--- config.mk ---
export PLATFORM = ihp-sg13g2
export DESIGN_NAME = fpr_cdb_arbiter_flat
export DESIGN_NICKNAME = d
export VERILOG_FILES = /design/src/rtl/fpr_cdb_arbiter_pkg.sv /design/src/rtl/fpr_cdb_arbiter_if.sv /design/src/rtl/fpr_cdb_arbiter_rr_pick.sv /design/src/rtl/fpr_cdb_arbiter.sv /design/src/flat_wrapper.sv
export SDC_FILE = /design/constraint.sdc
export NUM_CORES = 1
export LEC_CHECK = 0
export BUFFER_PORTS_ARGS = -buffer_cell sg13g2_buf_4
export CORE_ASPECT_RATIO = 1.25
export CORE_MARGIN = 25
export CORE_UTILIZATION = 47
export DETAILED_ROUTE_END_ITERATION = 10
export PLACE_DENSITY_LB_ADDON = 0.3
export SYNTH_ARGS = -nofsm -noshare
export SYNTH_HDL_FRONTEND = slang
export SYNTH_SLANG_ARGS = --single-unit
--- constraint.sdc ---
create_clock -name clk -period 1.2 [get_ports clk]
set_input_delay 0 -clock clk [delete_from_list [all_inputs] [get_ports clk]]
set_output_delay 0 -clock clk [all_outputs]
set_load 0.02 [all_outputs]
--- src/rtl/fpr_cdb_arbiter_pkg.sv ---
// Shared FP CDB definitions: broadcast record, ROB tag width and tag matching.
package fpr_cdb_arbiter_pkg;

  localparam int ROB_WIDTH = 6;

  typedef struct packed {
    logic                 valid;
    logic [ROB_WIDTH-1:0] tag;
    logic [31:0]          data;
  } cdb_t;

  function automatic logic tag_match(input cdb_t c, input logic [ROB_WIDTH-1:0] t);
    return c.valid && (c.tag == t);
  endfunction

endpackage

--- src/rtl/fpr_cdb_arbiter_if.sv ---
// FP unit <-> CDB arbiter bundle: per-unit request/grant/payload, flush and the broadcast bus.
interface fpr_cdb_arbiter_if
  import fpr_cdb_arbiter_pkg::*;
#(
  parameter int N_REQ = 4
) ();

  logic [N_REQ-1:0]                req_valid;
  logic [N_REQ-1:0]                req_ready;
  logic [N_REQ-1:0][ROB_WIDTH-1:0] req_tag;
  logic [N_REQ-1:0][31:0]          req_data;
  logic                            flush;
  cdb_t                            fpr_cdb;

  modport master (
    output req_valid, req_tag, req_data, flush,
    input  req_ready, fpr_cdb
  );

  modport slave (
    input  req_valid, req_tag, req_data, flush,
    output req_ready, fpr_cdb
  );

endinterface

--- src/rtl/fpr_cdb_arbiter_rr_pick.sv ---
// Combinational round-robin picker: first set request at or after ptr, wrapping.
module rr_pick #(
  parameter int N = 4
) (
  input  logic [N-1:0]         req,
  input  logic [$clog2(N)-1:0] ptr,
  output logic [N-1:0]         grant,
  output logic [$clog2(N)-1:0] idx,
  output logic                 any
);

  localparam int PTR_W = $clog2(N);

  logic [2*N-1:0] dbl;

  // Scanning {req,req} from ptr covers the wrapped order without modulo on non-pow2 N.
  always_comb begin
    dbl   = {req, req};
    idx   = '0;
    any   = 1'b0;
    grant = '0;
    for (int unsigned j = 0; j < 2 * N; j++) begin
      if (!any && dbl[j] && (j >= 32'(ptr))) begin
        any = 1'b1;
        if (j >= N) idx = PTR_W'(j - N);
        else        idx = PTR_W'(j);
      end
    end
    if (any) grant = N'(1) << idx;
  end

endmodule

--- src/rtl/fpr_cdb_arbiter.sv ---
// FP common data bus arbiter: round-robin grant among FP units, registered broadcast.
module fpr_cdb_arbiter
  import fpr_cdb_arbiter_pkg::*;
#(
  parameter int N_REQ = 4
) (
  input logic              clk,
  input logic              reset,
  fpr_cdb_arbiter_if.slave bus
);

  localparam int PTR_W = $clog2(N_REQ);

  logic [PTR_W-1:0] rr_ptr;
  logic [N_REQ-1:0] pick_grant;
  logic [PTR_W-1:0] pick_idx;
  logic             pick_any;
  logic             do_grant;
  cdb_t             cdb_q;

  rr_pick #(.N(N_REQ)) u_pick (
    .req   (bus.req_valid),
    .ptr   (rr_ptr),
    .grant (pick_grant),
    .idx   (pick_idx),
    .any   (pick_any)
  );

  always_comb begin
    do_grant      = pick_any && !bus.flush && !reset;
    bus.req_ready = do_grant ? pick_grant : '0;
    bus.fpr_cdb   = cdb_q;
  end

  always_ff @(posedge clk or posedge reset) begin
    if (reset) begin
      cdb_q  <= '0;
      rr_ptr <= '0;
    end else begin
      cdb_q.valid <= do_grant;
      if (do_grant) begin
        cdb_q.tag  <= bus.req_tag[pick_idx];
        cdb_q.data <= bus.req_data[pick_idx];
        rr_ptr     <= (pick_idx == PTR_W'(N_REQ - 1)) ? '0 : pick_idx + PTR_W'(1);
      end
    end
  end

endmodule
--- src/flat_wrapper.sv ---
// flat-port wrapper written by rule: the top's interface ports become plain ports
module fpr_cdb_arbiter_flat import fpr_cdb_arbiter_pkg::*;
#(
  parameter int N_REQ = 4
)
  (clk, reset, bus_req_valid, bus_req_tag, bus_req_data, bus_flush, bus_req_ready, bus_fpr_cdb);
  fpr_cdb_arbiter_if #(.N_REQ(N_REQ)) bus_i ();
  input logic clk;
  input logic reset;
  input wire logic [$bits(bus_i.req_valid)-1:0] bus_req_valid;
  input wire logic [$bits(bus_i.req_tag)-1:0] bus_req_tag;
  input wire logic [$bits(bus_i.req_data)-1:0] bus_req_data;
  input wire logic [$bits(bus_i.flush)-1:0] bus_flush;
  output wire logic [$bits(bus_i.req_ready)-1:0] bus_req_ready;
  output wire logic [$bits(bus_i.fpr_cdb)-1:0] bus_fpr_cdb;
  assign bus_i.req_valid = bus_req_valid;
  assign bus_i.req_tag = bus_req_tag;
  assign bus_i.req_data = bus_req_data;
  assign bus_i.flush = bus_flush;
  assign bus_req_ready = bus_i.req_ready;
  assign bus_fpr_cdb = bus_i.fpr_cdb;
  fpr_cdb_arbiter #(.N_REQ(N_REQ)) u_core (.clk(clk), .reset(reset), .bus(bus_i));
endmodule
# Yosys cells after proc, flatten, opt, wreduce, memory -nomap -nowiden
# Cells that the tools add are included.
# totals
in_bits	159
elab_cells	54
register_bits	41
out_inout_bits	43
# classes
addsub	1
n_shift	1
n_reduce_logical	21
n_mux	22
magnitude_cmp	4
eq_ne	1
# ops
cell	n
$bmux W32 S2	1
$mux W32	1
$mux W2	7
$bmux W6 S2	1
$logic_and A1 B1 Y1	12
$logic_not A1 Y1	9
$mux W1	9
$mux W4	2
$mux W6	1
$ge A1 B2 Y1 const A	2
$shl A1 B2 Y4 const A	1
$lt A2 B3 Y1 const B	1
$add A2 B1 Y2 const B	1
$eq A2 B2 Y1 const B	1
$ge A2 B2 Y1 const A	1

# Logic depth before layout (Yosys ltp)
# Gate-level depths: netlist of the first run.
# logic_depth
depth_word	29
ltp_mapped	9
ltp_nobuf	6

# Modules after synthesis
# Synthesis of the first run repeated with hierarchy kept, for this count alone.
# unflattened
cells_unflattened	172
hier_area_um2	5073.0
# by_module_without_submodules
module	n_inst	area_each_um2	seq_area_each_um2	cells_per_inst
fpr_cdb_arbiter	1	4770.1	2008.5	142
rr_pick	1	303.0	0.0	30

# Least setup slack after synthesis of the first run
# No wires, ideal clock.
# synth_timing
path_kind	reg2reg
start	reg u_core.rr_ptr[1]
end	reg u_core.cdb_q, in the netlist u_core.bus.fpr_cdb[4]
stages_incl_launch_ff	9
setup_time_ps	119
n_path_buf	3
path_slack_ps	126
required_time_ps	1081
t_arrival_ps	956
synth_period_minus_slack_ps	1074
path_cell_list	dfrbpq_1 -> buf_8 -> nand2_1 -> a21oi_1 -> nor3_2 -> buf_8 -> buf_8 -> mux2_1 -> a21o_1
# synth_via
elab_chain_cells	28
elab_cells_between_ends	39
classes_between	order compare (3); mux (17); reduce/logical (19)
# synth_lines
element	line_no	source
start: declaration	fpr_cdb_arbiter.sv:14	logic [PTR_W-1:0] rr_ptr;
start signal: assignment	fpr_cdb_arbiter.sv:44	rr_ptr <= (pick_idx == PTR_W'(N_REQ - 1)) ? '0 : pick_idx + PTR_W'(1);
$ge A1 B2 Y1	fpr_cdb_arbiter_rr_pick.sv:23	if (!any && dbl[j] && (j >= 32'(ptr))) begin
$logic_and A1 B1 Y1	fpr_cdb_arbiter_rr_pick.sv:23	
$mux W1	fpr_cdb_arbiter_rr_pick.sv:23	
$logic_not A1 Y1	fpr_cdb_arbiter_rr_pick.sv:23	
$logic_and A1 B1 Y1 (2 in series)	fpr_cdb_arbiter_rr_pick.sv:23	
$mux W1	fpr_cdb_arbiter_rr_pick.sv:23	
$logic_not A1 Y1	fpr_cdb_arbiter_rr_pick.sv:23	
$logic_and A1 B1 Y1 (2 in series)	fpr_cdb_arbiter_rr_pick.sv:23	
[... 10 more ...]	--	
$logic_not A1 Y1	fpr_cdb_arbiter_rr_pick.sv:23	
$logic_and A1 B1 Y1	fpr_cdb_arbiter_rr_pick.sv:23	
$mux W1	fpr_cdb_arbiter_rr_pick.sv:23	
$logic_not A1 Y1	fpr_cdb_arbiter_rr_pick.sv:23	
$logic_and A1 B1 Y1	fpr_cdb_arbiter_rr_pick.sv:23	
$mux W2 / $mux W1 (equally long branches)	fpr_cdb_arbiter_rr_pick.sv:23	
$bmux W32 S2 / $logic_and A1 B1 Y1 (equally long branches)	fpr_cdb_arbiter.sv:43, fpr_cdb_arbiter.sv:30	
$mux W32 (not written as such) / $logic_and A1 B1 Y1 (equally long branches)	fpr_cdb_arbiter.sv:43, fpr_cdb_arbiter.sv:30	
end: declaration	fpr_cdb_arbiter.sv:19	cdb_t cdb_q;
# Parallel ways exist; a longest one is shown, timed or not. The select of a mux whose other input is x is not followed.
# A chain may end at the register's enable or synchronous reset.

# Worst setup path after layout of the first run
# layout_timing
start	reg u_core.rr_ptr[1]
end	reg u_core.cdb_q, in the netlist u_core.bus.fpr_cdb[16]
# Same word-level chain as after synthesis.

==> reports/metrics.cfg, run 1 <==
[global_routing]
track_usage=0.106
antenna_found_initial=0
grt_pass1_vias=3686
grt_pass1_wl_um=28500
grt_max_degree=9
grt_overflow=0

[placed_design]
dp_cells=607
place.port_buffers=201
dp_hpwl_um=16700
gpl.final_weighted_congestion=0.581

[worst_setup_path]
crit_type=flip-flop to flip-flop
cp_slowest_cell=dfrbpq_2
worstPathMaxFanout=8
critPathLaunchType=flip-flop
path_cells=buf_2 -> a21o_1 -> a21oi_1 -> o21ai_1 -> buf_1 -> buf_2 -> nor2_1 -> a21o_1
crit_arrival_ns=1.40
required_ns=1.32
endpoint_kind=flip-flop
slowest_delay_ns=0.22

[floorplan]
die_w_um=147
tap_cells=0
row_count=31
die-area_um2=25100
start_util=0.490
boundaryPins=202
core_um2=11200
die_h_um=171

[power]
cellPowerDensity_nw_per_um2=588
vdd_drop_max_mv=5.20
comb_power_share=0.459
p_clk_frac=0.116
power_frac_seq=0.425
power_leakage_nw=221
power.switching_mw=1.58
p_int_mw=3.97
switching_share=0.285

[route]
drt-metal2-wl_um=11900
post_drt_via_cell_ratio=5.96
vias=3830
wl_metal4_um=1450
drt_iter0_drc=278
wirelength_um=20700
route.metal3.wl_um=7310
drtPass1Iterations=4
route.detailed.drc=0
wl_per_cell_um=32.2
ant_nets=0

[logic_synthesis]
syn_avg_cell_area_um2=14.5
ys_warn_count=1
yosys-top-cells-area=dfrbpq_1, a21oi_1, mux2_1
ys_ff_latch=41
synth_seq_area_share=0.364
synthesis.nets=539
synth_top_area_frac=0.364
syn_area_um2=5510
ys_types=23
syn_inst=380
yosys.area.top_type=dfrbpq_1

[cts]
clock_sinks=41
cts.clk_slew.worst_paths_ns=0.05
cts_made_buffers=9
cts-root-buf=buf_4
cts_htree_levels=3
clock_latency_ns=0.23
cts_buffer_depth=2
cts_tree=done

[sta]
hold_viol_final=0
clock_skew_ns=0.00600
tns_ns=-2.03
fmax_mhz=782
relSlewSlack=0.899
slew_viol_final=0
setup_viol=40
drv_fanout=0
worst_pin_slew_ns=0.254
rsz0062_at_grt=yes
fin_crit_sh=1.07
setup_slack_ns=-0.0781
whs_ns=0.0128
fin_crit_ns=1.28

[final_layout]
fin_cells=643
fillCellCount=408
final_core_util=0.840
layout_common_cells=buf_4, nor2_1, a21oi_1
diodes=0
areaGrowthSynthToFinish_pct=71.3
drive_gt1_frac=0.435
final_common_cell=buf_4
fin_nets=797

[flow_run]
cap_viol_max_count=0

[outcome]
violations=setup timing
status=complete, but fails checks

[min_path]
worst_hold_path_type=input pin to flip-flop

## cell families (layout without fill, tap and decap cells)
group | Yosys count | in the layout | synth area share
flip-flops | 41 | 41 | 0.364
AO/OA/AOI/OAI | 131 | 131 | 0.244
multiplexers | 38 | 38 | 0.125
AND/OR/NAND/NOR | 135 | 135 | 0.199
buffers and inverters | 35 | 298 | 0.0678
## repair_timing
item,4_1_cts,5_1_grt
setup buffers,11,11
hold buffers,1,1
pin swaps,12,12
gates resized for setup,28,38
cloned,0,0
endpoints found under the setup margin,38,40
hold endpoints to repair,1,1
## layer usage
metal   up-vias  part of all wire  GRT usage
Metal1     1857                 -          -
Metal5        -            0.0011          0
Metal3      191              0.35      0.133
Metal2     1774              0.58      0.310
Metal4        8             0.070    0.00557
## power groups by stage
stage | Combinational [mW] | Sequential (mW) | Clock [mW]
after CTS | 2.37 | 2.35 | 0.644
final | 2.55 | 2.36 | 0.645
after global routing | 2.72 | 2.38 | 0.707
after floorplan | 1.02 | 2.53 | 0
after detailed placement | 2.25 | 2.37 | 0
after global placement | 2.19 | 2.36 | 0
## sequential cells by signal, indices dropped and copies added (netlist names)
name	flops
u_core.bus.fpr_cdb	39
u_core.rr_ptr	2
## Yosys cell counts (all sizes together)
cell,instances
or2,2
nand2b,39
nor2,80
a21oi,82
or3,1
a221oi,2
nor4,1
o21ai,6
nor3,4
dfrbpq,41
a22oi,1
and2,2
a21o,40
inv,6
nand2,4
nor2b,2
buf,29
mux2,38
## final timing paths
kind                            slack (ns)                  start                      to  cells after the start
min in group asynchronous             0.12                  reset   u_core.bus.fpr_cdb[3]                      2
worst min-delay path                  0.01        bus_req_data[3]   u_core.bus.fpr_cdb[3]                      4
worst max-delay path                 -0.08       u_core.rr_ptr[1]  u_core.bus.fpr_cdb[16]                      8
max in group asynchronous             0.68                  reset  u_core.bus.fpr_cdb[30]                      4
worst min register to register        0.40  u_core.bus.fpr_cdb[3]   u_core.bus.fpr_cdb[3]                      3
worst max register to register       -0.08       u_core.rr_ptr[1]  u_core.bus.fpr_cdb[16]                      8
## critical path, delay by kind of cell, from the launching register on
family / cells / cell delay [ns]
DFF: 1 / 0.22
AOI/OAI and AO/OA: 4 / 0.49
buffers and inverters: 3 / 0.38
and+or+nand+nor: 1 / 0.06
## stage by stage
step	setup WS, ns	total power, mW	instance area, µm²
floorplan	0.126	3.55	5510
global placement	-0.00841	4.54	8700
detailed placement	-0.104	4.62	8700
CTS	-0.0204	5.36	9120
global route	-0.139	5.81	9440
finish	-0.0781	5.55	9440
## cell type report
| class | instances | area [µm²] | share of cell area |
|---|---|---|---|
| sequential | 41 | 2010 | 0.213 |
| inverter | 6 | 34.5 | 0.00365 |
| clock buffer | 9 | 131 | 0.0138 |
| clock inverter | 7 | 38.1 | 0.00403 |
| timing repair buffer | 276 | 3960 | 0.419 |
| multi-input combinational | 304 | 3270 | 0.347 |
Note: power is estimated with default switching activity, not from simulation.
==> run 2, diff against run 1 <==
--- a/config.mk
+++ b/config.mk
@@ -10,7 +10,7 @@
 export CORE_MARGIN = 25
 export CORE_UTILIZATION = 47
 export DETAILED_ROUTE_END_ITERATION = 10
-export PLACE_DENSITY_LB_ADDON = 0.3
+export PLACE_DENSITY = 0.82
 export SYNTH_ARGS = -nofsm -noshare
 export SYNTH_HDL_FRONTEND = slang
 export SYNTH_SLANG_ARGS = --single-unit
==> run 2 against run 1 <==
Effect of this change: the flow now finishes without violations; sequential cell count did not move; worst setup slack improved by 0.088 ns; first-iteration DRC count fell by 4.7%; fmax rose by 7.4%; hold slack improved by 0.010 ns; routed wire length fell by 5.7%; total power fell by 3.6%; largest power group is now registers; highest routed layer is now Metal4.
==> reports/metrics.cfg, run 2 (synthesized netlist as in run 1, its figures left out) <==
[cts]
cts_hold_buf=0  ; -1
clock_latency_ns=0.22  ; about the same
cts_htree_levels=3  ; unchanged
cts.clk_slew.worst_paths_ns=0.05  ; about the same
cts_buffer_depth=2  ; unchanged
clock_sinks=41  ; unchanged
cts_made_buffers=9  ; unchanged
cts_tree=done
cts-root-buf=buf_4

[sta]
clock_skew_ns=0.00457  ; -0.00143 ns
rsz0062_at_grt=yes
relSlewSlack=0.901  ; +0.00197
slew_viol_final=0  ; unchanged
setup_viol=0  ; -100%
hold_viol_final=0  ; unchanged
fin_crit_sh=0.992  ; -0.0730
drv_fanout=0  ; unchanged
fin_crit_ns=1.19  ; -0.0876 ns
fmax_mhz=840  ; +7.4%
whs_ns=0.0232  ; +0.0104 ns
worst_pin_slew_ns=0.249  ; -0.00495 ns

[floorplan]
die_h_um=171  ; unchanged
row_count=31  ; unchanged
tap_cells=0  ; unchanged
core_um2=11200  ; unchanged
start_util=0.490  ; unchanged
die-area_um2=25100  ; unchanged
die_w_um=147  ; unchanged
boundaryPins=202  ; unchanged

[global_routing]
grt_pass1_wl_um=27700  ; -2.8%
antenna_found_initial=0  ; unchanged
track_usage=0.102  ; -0.00420
grt_overflow=0  ; unchanged
grt_max_degree=9  ; unchanged
grt_pass1_vias=3584  ; -2.8%

[final_layout]
final_area_um2=9110  ; -3.6%
largest_register_ffs=39  ; unchanged
diodes=0  ; unchanged
fin_cells=635  ; -1.2%
drive_gt1_frac=0.402  ; -0.0339
areaGrowthSynthToFinish_pct=65.2
fillCellCount=493  ; +21%
fin_nets=789  ; -1.0%
layout_common_cells=buf_4, nor2_1, a21oi_1
final_common_cell=buf_4

[worst_setup_path]
crit_buf_inv=3  ; unchanged
r2r_slack_ns=0.009  ; +0.09 ns
crit_family=buffers and inverters
startpoint=u_core.rr_ptr[1]
slowest_delay_ns=0.22  ; about the same
crit_arrival_ns=1.29  ; -0.11 ns
rr_startpoint=u_core.rr_ptr[1]
path_cells=buf_2 -> nand2_2 -> a21oi_2 -> nor3_2 -> buf_8 -> buf_16 -> mux2_1 -> a21o_1
cp_slowest_cell=dfrbpq_2
endpoint_kind=flip-flop
crit_type=flip-flop to flip-flop
critPathLaunchType=flip-flop
required_ns=1.30  ; -0.02 ns
worstPathMaxFanout=8  ; unchanged

[route]
ant_nets=0  ; unchanged
wl_metal4_um=835  ; -43%
route.metal3.wl_um=6730  ; -7.9%
wl_per_cell_um=30.8  ; -4.5%
drt_iter0_drc=265  ; -4.7%
drtPass1Iterations=4  ; unchanged
post_drt_via_cell_ratio=5.59  ; -6.2%
drt-metal2-wl_um=12000  ; +0.29%
route.detailed.drc=0  ; unchanged
wirelength_um=19500  ; -5.7%
vias=3548  ; -7.4%

[min_path]
worst_hold_startpoint=bus_req_valid[2]
worst_hold_path_type=input pin to flip-flop

[power]
power.switching_mw=1.50  ; -5.5%
cellPowerDensity_nw_per_um2=588  ; about the same
finalPower_mw=5.35  ; -3.6%
switching_share=0.280  ; -0.00545
power_frac_seq=0.441  ; +0.016
comb_power_share=0.440  ; -0.019
power_leakage_nw=223  ; +0.96%
vdd_drop_max_mv=5.15  ; -1.0%
p_int_mw=3.85  ; -2.9%
p_clk_frac=0.119  ; +0.003

[flow_run]
cap_viol_max_count=0  ; unchanged

[placed_design]
place.port_buffers=201  ; unchanged
postPlaceCellArea_um2=8620  ; -0.94%
dp_hpwl_um=16600  ; -0.36%
dp_cells=611  ; +0.66%
gpl.final_weighted_congestion=0.583  ; +0.38%

[outcome]
status=completed

==> run 2: worst reg2reg max path, stage delays in order, from the launching register on <==
cell,delay [ns]
dfrbpq_2,0.22
buf_2,0.09
nand2_2,0.03
a21oi_2,0.06
nor3_2,0.15
buf_8,0.14
buf_16,0.09
mux2_1,0.17
a21o_1,0.12
==> run 2: timing repair <==
action | CTS | global route
pin swaps | 1 | 10
setup buffers | 3 | 6
resized for setup | 7 | 36
setup endpoints to repair | 23 | 40
==> run 2: power groups by stage <==
stage / sequential [mW] / combinational, mW / clock, mW
after floorplan: 2.53 / 1.02 / 0
after global placement: 2.36 / 2.14 / 0
after detailed placement: 2.38 / 2.18 / 0
after CTS: 2.36 / 2.22 / 0.649
after global routing: 2.39 / 2.53 / 0.715
final: 2.36 / 2.35 / 0.638
==> run 2: final timing paths <==
path                                          end  cells after the start
max reg2reg                 u_core.bus.fpr_cdb[3]                      8
min reg2reg                      u_core.rr_ptr[0]                      2
min in group asynchronous  u_core.bus.fpr_cdb[33]                      2
max                         u_core.bus.fpr_cdb[3]                      8
min                              u_core.rr_ptr[1]                      3
max in group asynchronous  u_core.bus.fpr_cdb[17]                      4
==> run 2: layout make-up <==
| cell class | instances | area, µm² | area share |
|---|---|---|---|
| Sequential cell | 41 | 2010 | 0.221 |
| Timing Repair Buffer | 268 | 3710 | 0.408 |
| Inverter | 6 | 34.5 | 0.00379 |
| Clock buffer | 9 | 131 | 0.0143 |
| Multi-Input combinational cell | 304 | 3180 | 0.349 |
| Clock inverter | 7 | 38.1 | 0.00418 |
==> run 2: metal layers <==
| metal | vias to the layer above | track usage | share of wire |
|---|---|---|---|
| Metal2 | 1610 | 0.305 | 0.61 |
| Metal1 | 1840 | - | - |
| Metal4 | 0 | 0.00167 | 0.043 |
| Metal5 | - | 0 | 0 |
| Metal3 | 98 | 0.124 | 0.34 |
==> run 2: metrics by stage <==
step                setup slack (ns)  utilization  setup TNS, ns
finish                       0.00948        0.810              0
global route                 -0.0568        0.810         -0.725
CTS                         0.000717        0.786              0
detailed placement           -0.0751        0.766         -0.535
global placement             -0.0156        0.766        -0.0996
floorplan                      0.126            -              0
==> run 3, diff against run 2 <==
--- a/config.mk
+++ b/config.mk
@@ -8,9 +8,9 @@
 export BUFFER_PORTS_ARGS = -buffer_cell sg13g2_buf_4
 export CORE_ASPECT_RATIO = 1.25
 export CORE_MARGIN = 25
-export CORE_UTILIZATION = 47
+export CORE_UTILIZATION = 42
 export DETAILED_ROUTE_END_ITERATION = 10
-export PLACE_DENSITY = 0.82
+export PLACE_DENSITY = 0.78
 export SYNTH_ARGS = -nofsm -noshare
 export SYNTH_HDL_FRONTEND = slang
 export SYNTH_SLANG_ARGS = --single-unit
==> constraint.sdc (replaced) <==
create_clock -name clk -period 1.05 [get_ports clk]
set_input_delay 0 -clock clk [delete_from_list [all_inputs] [get_ports clk]]
set_output_delay 0 -clock clk [all_outputs]
set_load 0.02 [all_outputs]
==> run 3 against run 2 <==
Effect of this change: the flow now finishes with violations (setup timing); hold slack worse by 0.0060 ns; non-clock buffer count up 19; sequential power up 14%; clock skew up 0.0015 ns; highest routed layer unchanged; via count up 4.0%; clock power up 16%; core utilization down 4.7 points; worst setup slack worse by 0.19 ns; total power up 21%; first-iteration DRC count down 16%; count of clock-buffer cells in the layout unchanged.
==> reports/metrics.cfg, run 3 (synthesized netlist as in run 1, its figures left out) <==
[sta]
drv_fanout=0  ; unchanged
worst_pin_slew_ns=0.210  ; -0.0395 ns
fin_crit_ns=1.23  ; +0.0368 ns
clock_skew_ns=0.00603  ; +0.00146 ns
fin_crit_sh=1.17  ; +0.177
hold_viol_final=0  ; unchanged
slew_viol_final=0  ; unchanged
setup_slack_ns=-0.177  ; -0.187 ns
rsz0062_at_grt=yes
whs_ns=0.0172  ; -0.00599 ns
setup_viol=41  ; +41
tns_ns=-5.62  ; -5.62 ns
relSlewSlack=0.916  ; +0.0158
fmax_mhz=815  ; -3.0%

[cts]
cts.clk_slew.worst_paths_ns=0.05  ; about the same
cts-root-buf=buf_4
cts_htree_levels=3  ; unchanged
cts_hold_buf=0  ; unchanged
clock_sinks=41  ; unchanged
cts_buffer_depth=2  ; unchanged
clock_latency_ns=0.23  ; about the same
cts_made_buffers=9  ; unchanged
cts_tree=done

[final_layout]
drive_gt1_frac=0.463  ; +0.0617
areaGrowthSynthToFinish_pct=75.5
final_common_cell=buf_4
fillCellCount=565  ; +15%
diodes=0  ; unchanged
largest_register_ffs=39  ; unchanged
final_area_um2=9680  ; +6.3%
fin_cells=654  ; +3.0%
layout_common_cells=buf_4, nor2_1, a21oi_1
fin_nets=808  ; +2.4%

[floorplan]
row_count=33  ; +6.5%
tap_cells=0  ; unchanged
die_w_um=152  ; +3.8%
core_um2=12700  ; +13%
die_h_um=178  ; +4.1%
start_util=0.434  ; -0.0558
die-area_um2=27200  ; +8.1%
boundaryPins=202  ; unchanged

[worst_setup_path]
r2r_slack_ns=-0.18  ; -0.19 ns
required_ns=1.17  ; -0.13 ns
rr_startpoint=u_core.rr_ptr[1]
r2r-end=u_core.bus.fpr_cdb[12]
worstPathMaxFanout=7  ; -1
crit_arrival_ns=1.34  ; +0.05 ns
r2r_cells=8  ; unchanged
critPathLaunchType=flip-flop
endpoint_kind=flip-flop
crit_type=flip-flop to flip-flop

[min_path]
worst_hold_startpoint=bus_req_data[14]
worst_hold_path_type=input pin to flip-flop
min_to=u_core.bus.fpr_cdb[14]
hold_depth=4  ; +1

[placed_design]
dp_hpwl_um=16900  ; +2.0%
postPlaceCellArea_um2=9020  ; +4.6%
gpl.final_weighted_congestion=0.573  ; -1.7%
dp_cells=625  ; +2.3%
place.port_buffers=201  ; unchanged

[route]
wl_per_cell_um=31.2  ; +1.2%
route.detailed.drc=0  ; unchanged
vias=3691  ; +4.0%
drt_iter0_drc=222  ; -16%
drtPass1Iterations=4  ; unchanged
post_drt_via_cell_ratio=5.64  ; +1.0%
wirelength_um=20400  ; +4.3%
ant_nets=0  ; unchanged

[outcome]
violations=setup timing
status=complete, but fails checks

[global_routing]
grt_overflow=0  ; unchanged
antenna_found_initial=0  ; unchanged
grt_pass1_wl_um=28900  ; +4.0%
grt_max_degree=9  ; unchanged
track_usage=0.0973  ; -0.00453
grt_pass1_vias=3818  ; +6.5%

[power]
power.switching_mw=1.82  ; +21%
p_clk_frac=0.115  ; -0.004
power_frac_seq=0.417  ; -0.024
comb_power_share=0.469  ; +0.029
vdd_drop_max_mv=7.48  ; +45%
switching_share=0.282  ; +0.00185
cellPowerDensity_nw_per_um2=667  ; +13%
finalPower_mw=6.45  ; +21%
p_int_mw=4.63  ; +20%
power_leakage_nw=290  ; +30%

[flow_run]
cap_viol_max_count=0  ; unchanged

==> run 3: cell count changes in the layout (fill, tap and decap cells not counted), moves of 2 or more <==
| cell | delta |
|---|---|
| a21oi_2 | +22 |
| a21oi_1 | -22 |
| nor2_2 | +2 |
| buf_8 | +15 |
| buf_1 | -3 |
| buf_2 | +6 |
| nor2_1 | -2 |
==> run 3: metrics by stage <==
step / setup slack [ns] / util
CTS: -0.122 / 0.744
detailed placement: -0.182 / 0.711
finish: -0.177 / 0.762
global placement: -0.134 / 0.711
global route: -0.238 / 0.762
floorplan: -0.0130 / -
==> run 3: worst max-delay path by stage <==
stage,end,slack [ns],depth (start not counted),from
finish,u_core.bus.fpr_cdb[12],-0.18,8,u_core.rr_ptr[1]
global route,u_core.bus.fpr_cdb[12],-0.24,8,u_core.rr_ptr[1]
CTS,u_core.bus.fpr_cdb[18],-0.12,8,u_core.rr_ptr[1]
detailed placement,u_core.bus.fpr_cdb[4],-0.18,7,u_core.rr_ptr[1]
global placement,u_core.bus.fpr_cdb[10],-0.13,7,u_core.rr_ptr[1]
floorplan,u_core.bus.fpr_cdb[4],-0.01,8,u_core.rr_ptr[1]
==> run 3: area by class of cell <==
type	count	area, µm²	area share
repair buffers	287	4140	0.428
multi-input cells	304	3310	0.342
flip-flops and latches	41	2010	0.208
clock buffers	9	131	0.0135
inverters	6	39.9	0.00413
clock inverters	7	38.1	0.00394
==> run 3: power by group through the flow <==
stage	clock, mW	combinational [mW]	sequential (mW)
final	0.740	3.02	2.69
after global placement	0	2.68	2.69
after CTS	0.754	2.90	2.68
after detailed placement	0	2.73	2.70
after floorplan	0	1.20	2.89
after global routing	0.807	3.23	2.71
==> run 3: timing repair <==
item / CTS / global route
resized for setup: 30 / 37
setup buffers: 10 / 3
endpoints found under the setup margin: 42 / 43
pin swaps: 5 / 10
==> run 3: metal layers <==
metal	vias up	track usage	wire, µm
Metal1	1880	-	-
Metal2	1717	0.254	11100
Metal3	94	0.148	8780
Metal4	0	0	542
Metal5	-	0	0
==> run 3: critical path, cell delays in order (launching register included) <==
cell and delay, ns:
dfrbpq_2 0.21, buf_8 0.08, o21ai_1 0.06, a221oi_1 0.20, buf_2 0.18, buf_2 0.11
nand2b_1 0.09, a21oi_2 0.07, a21o_1 0.11
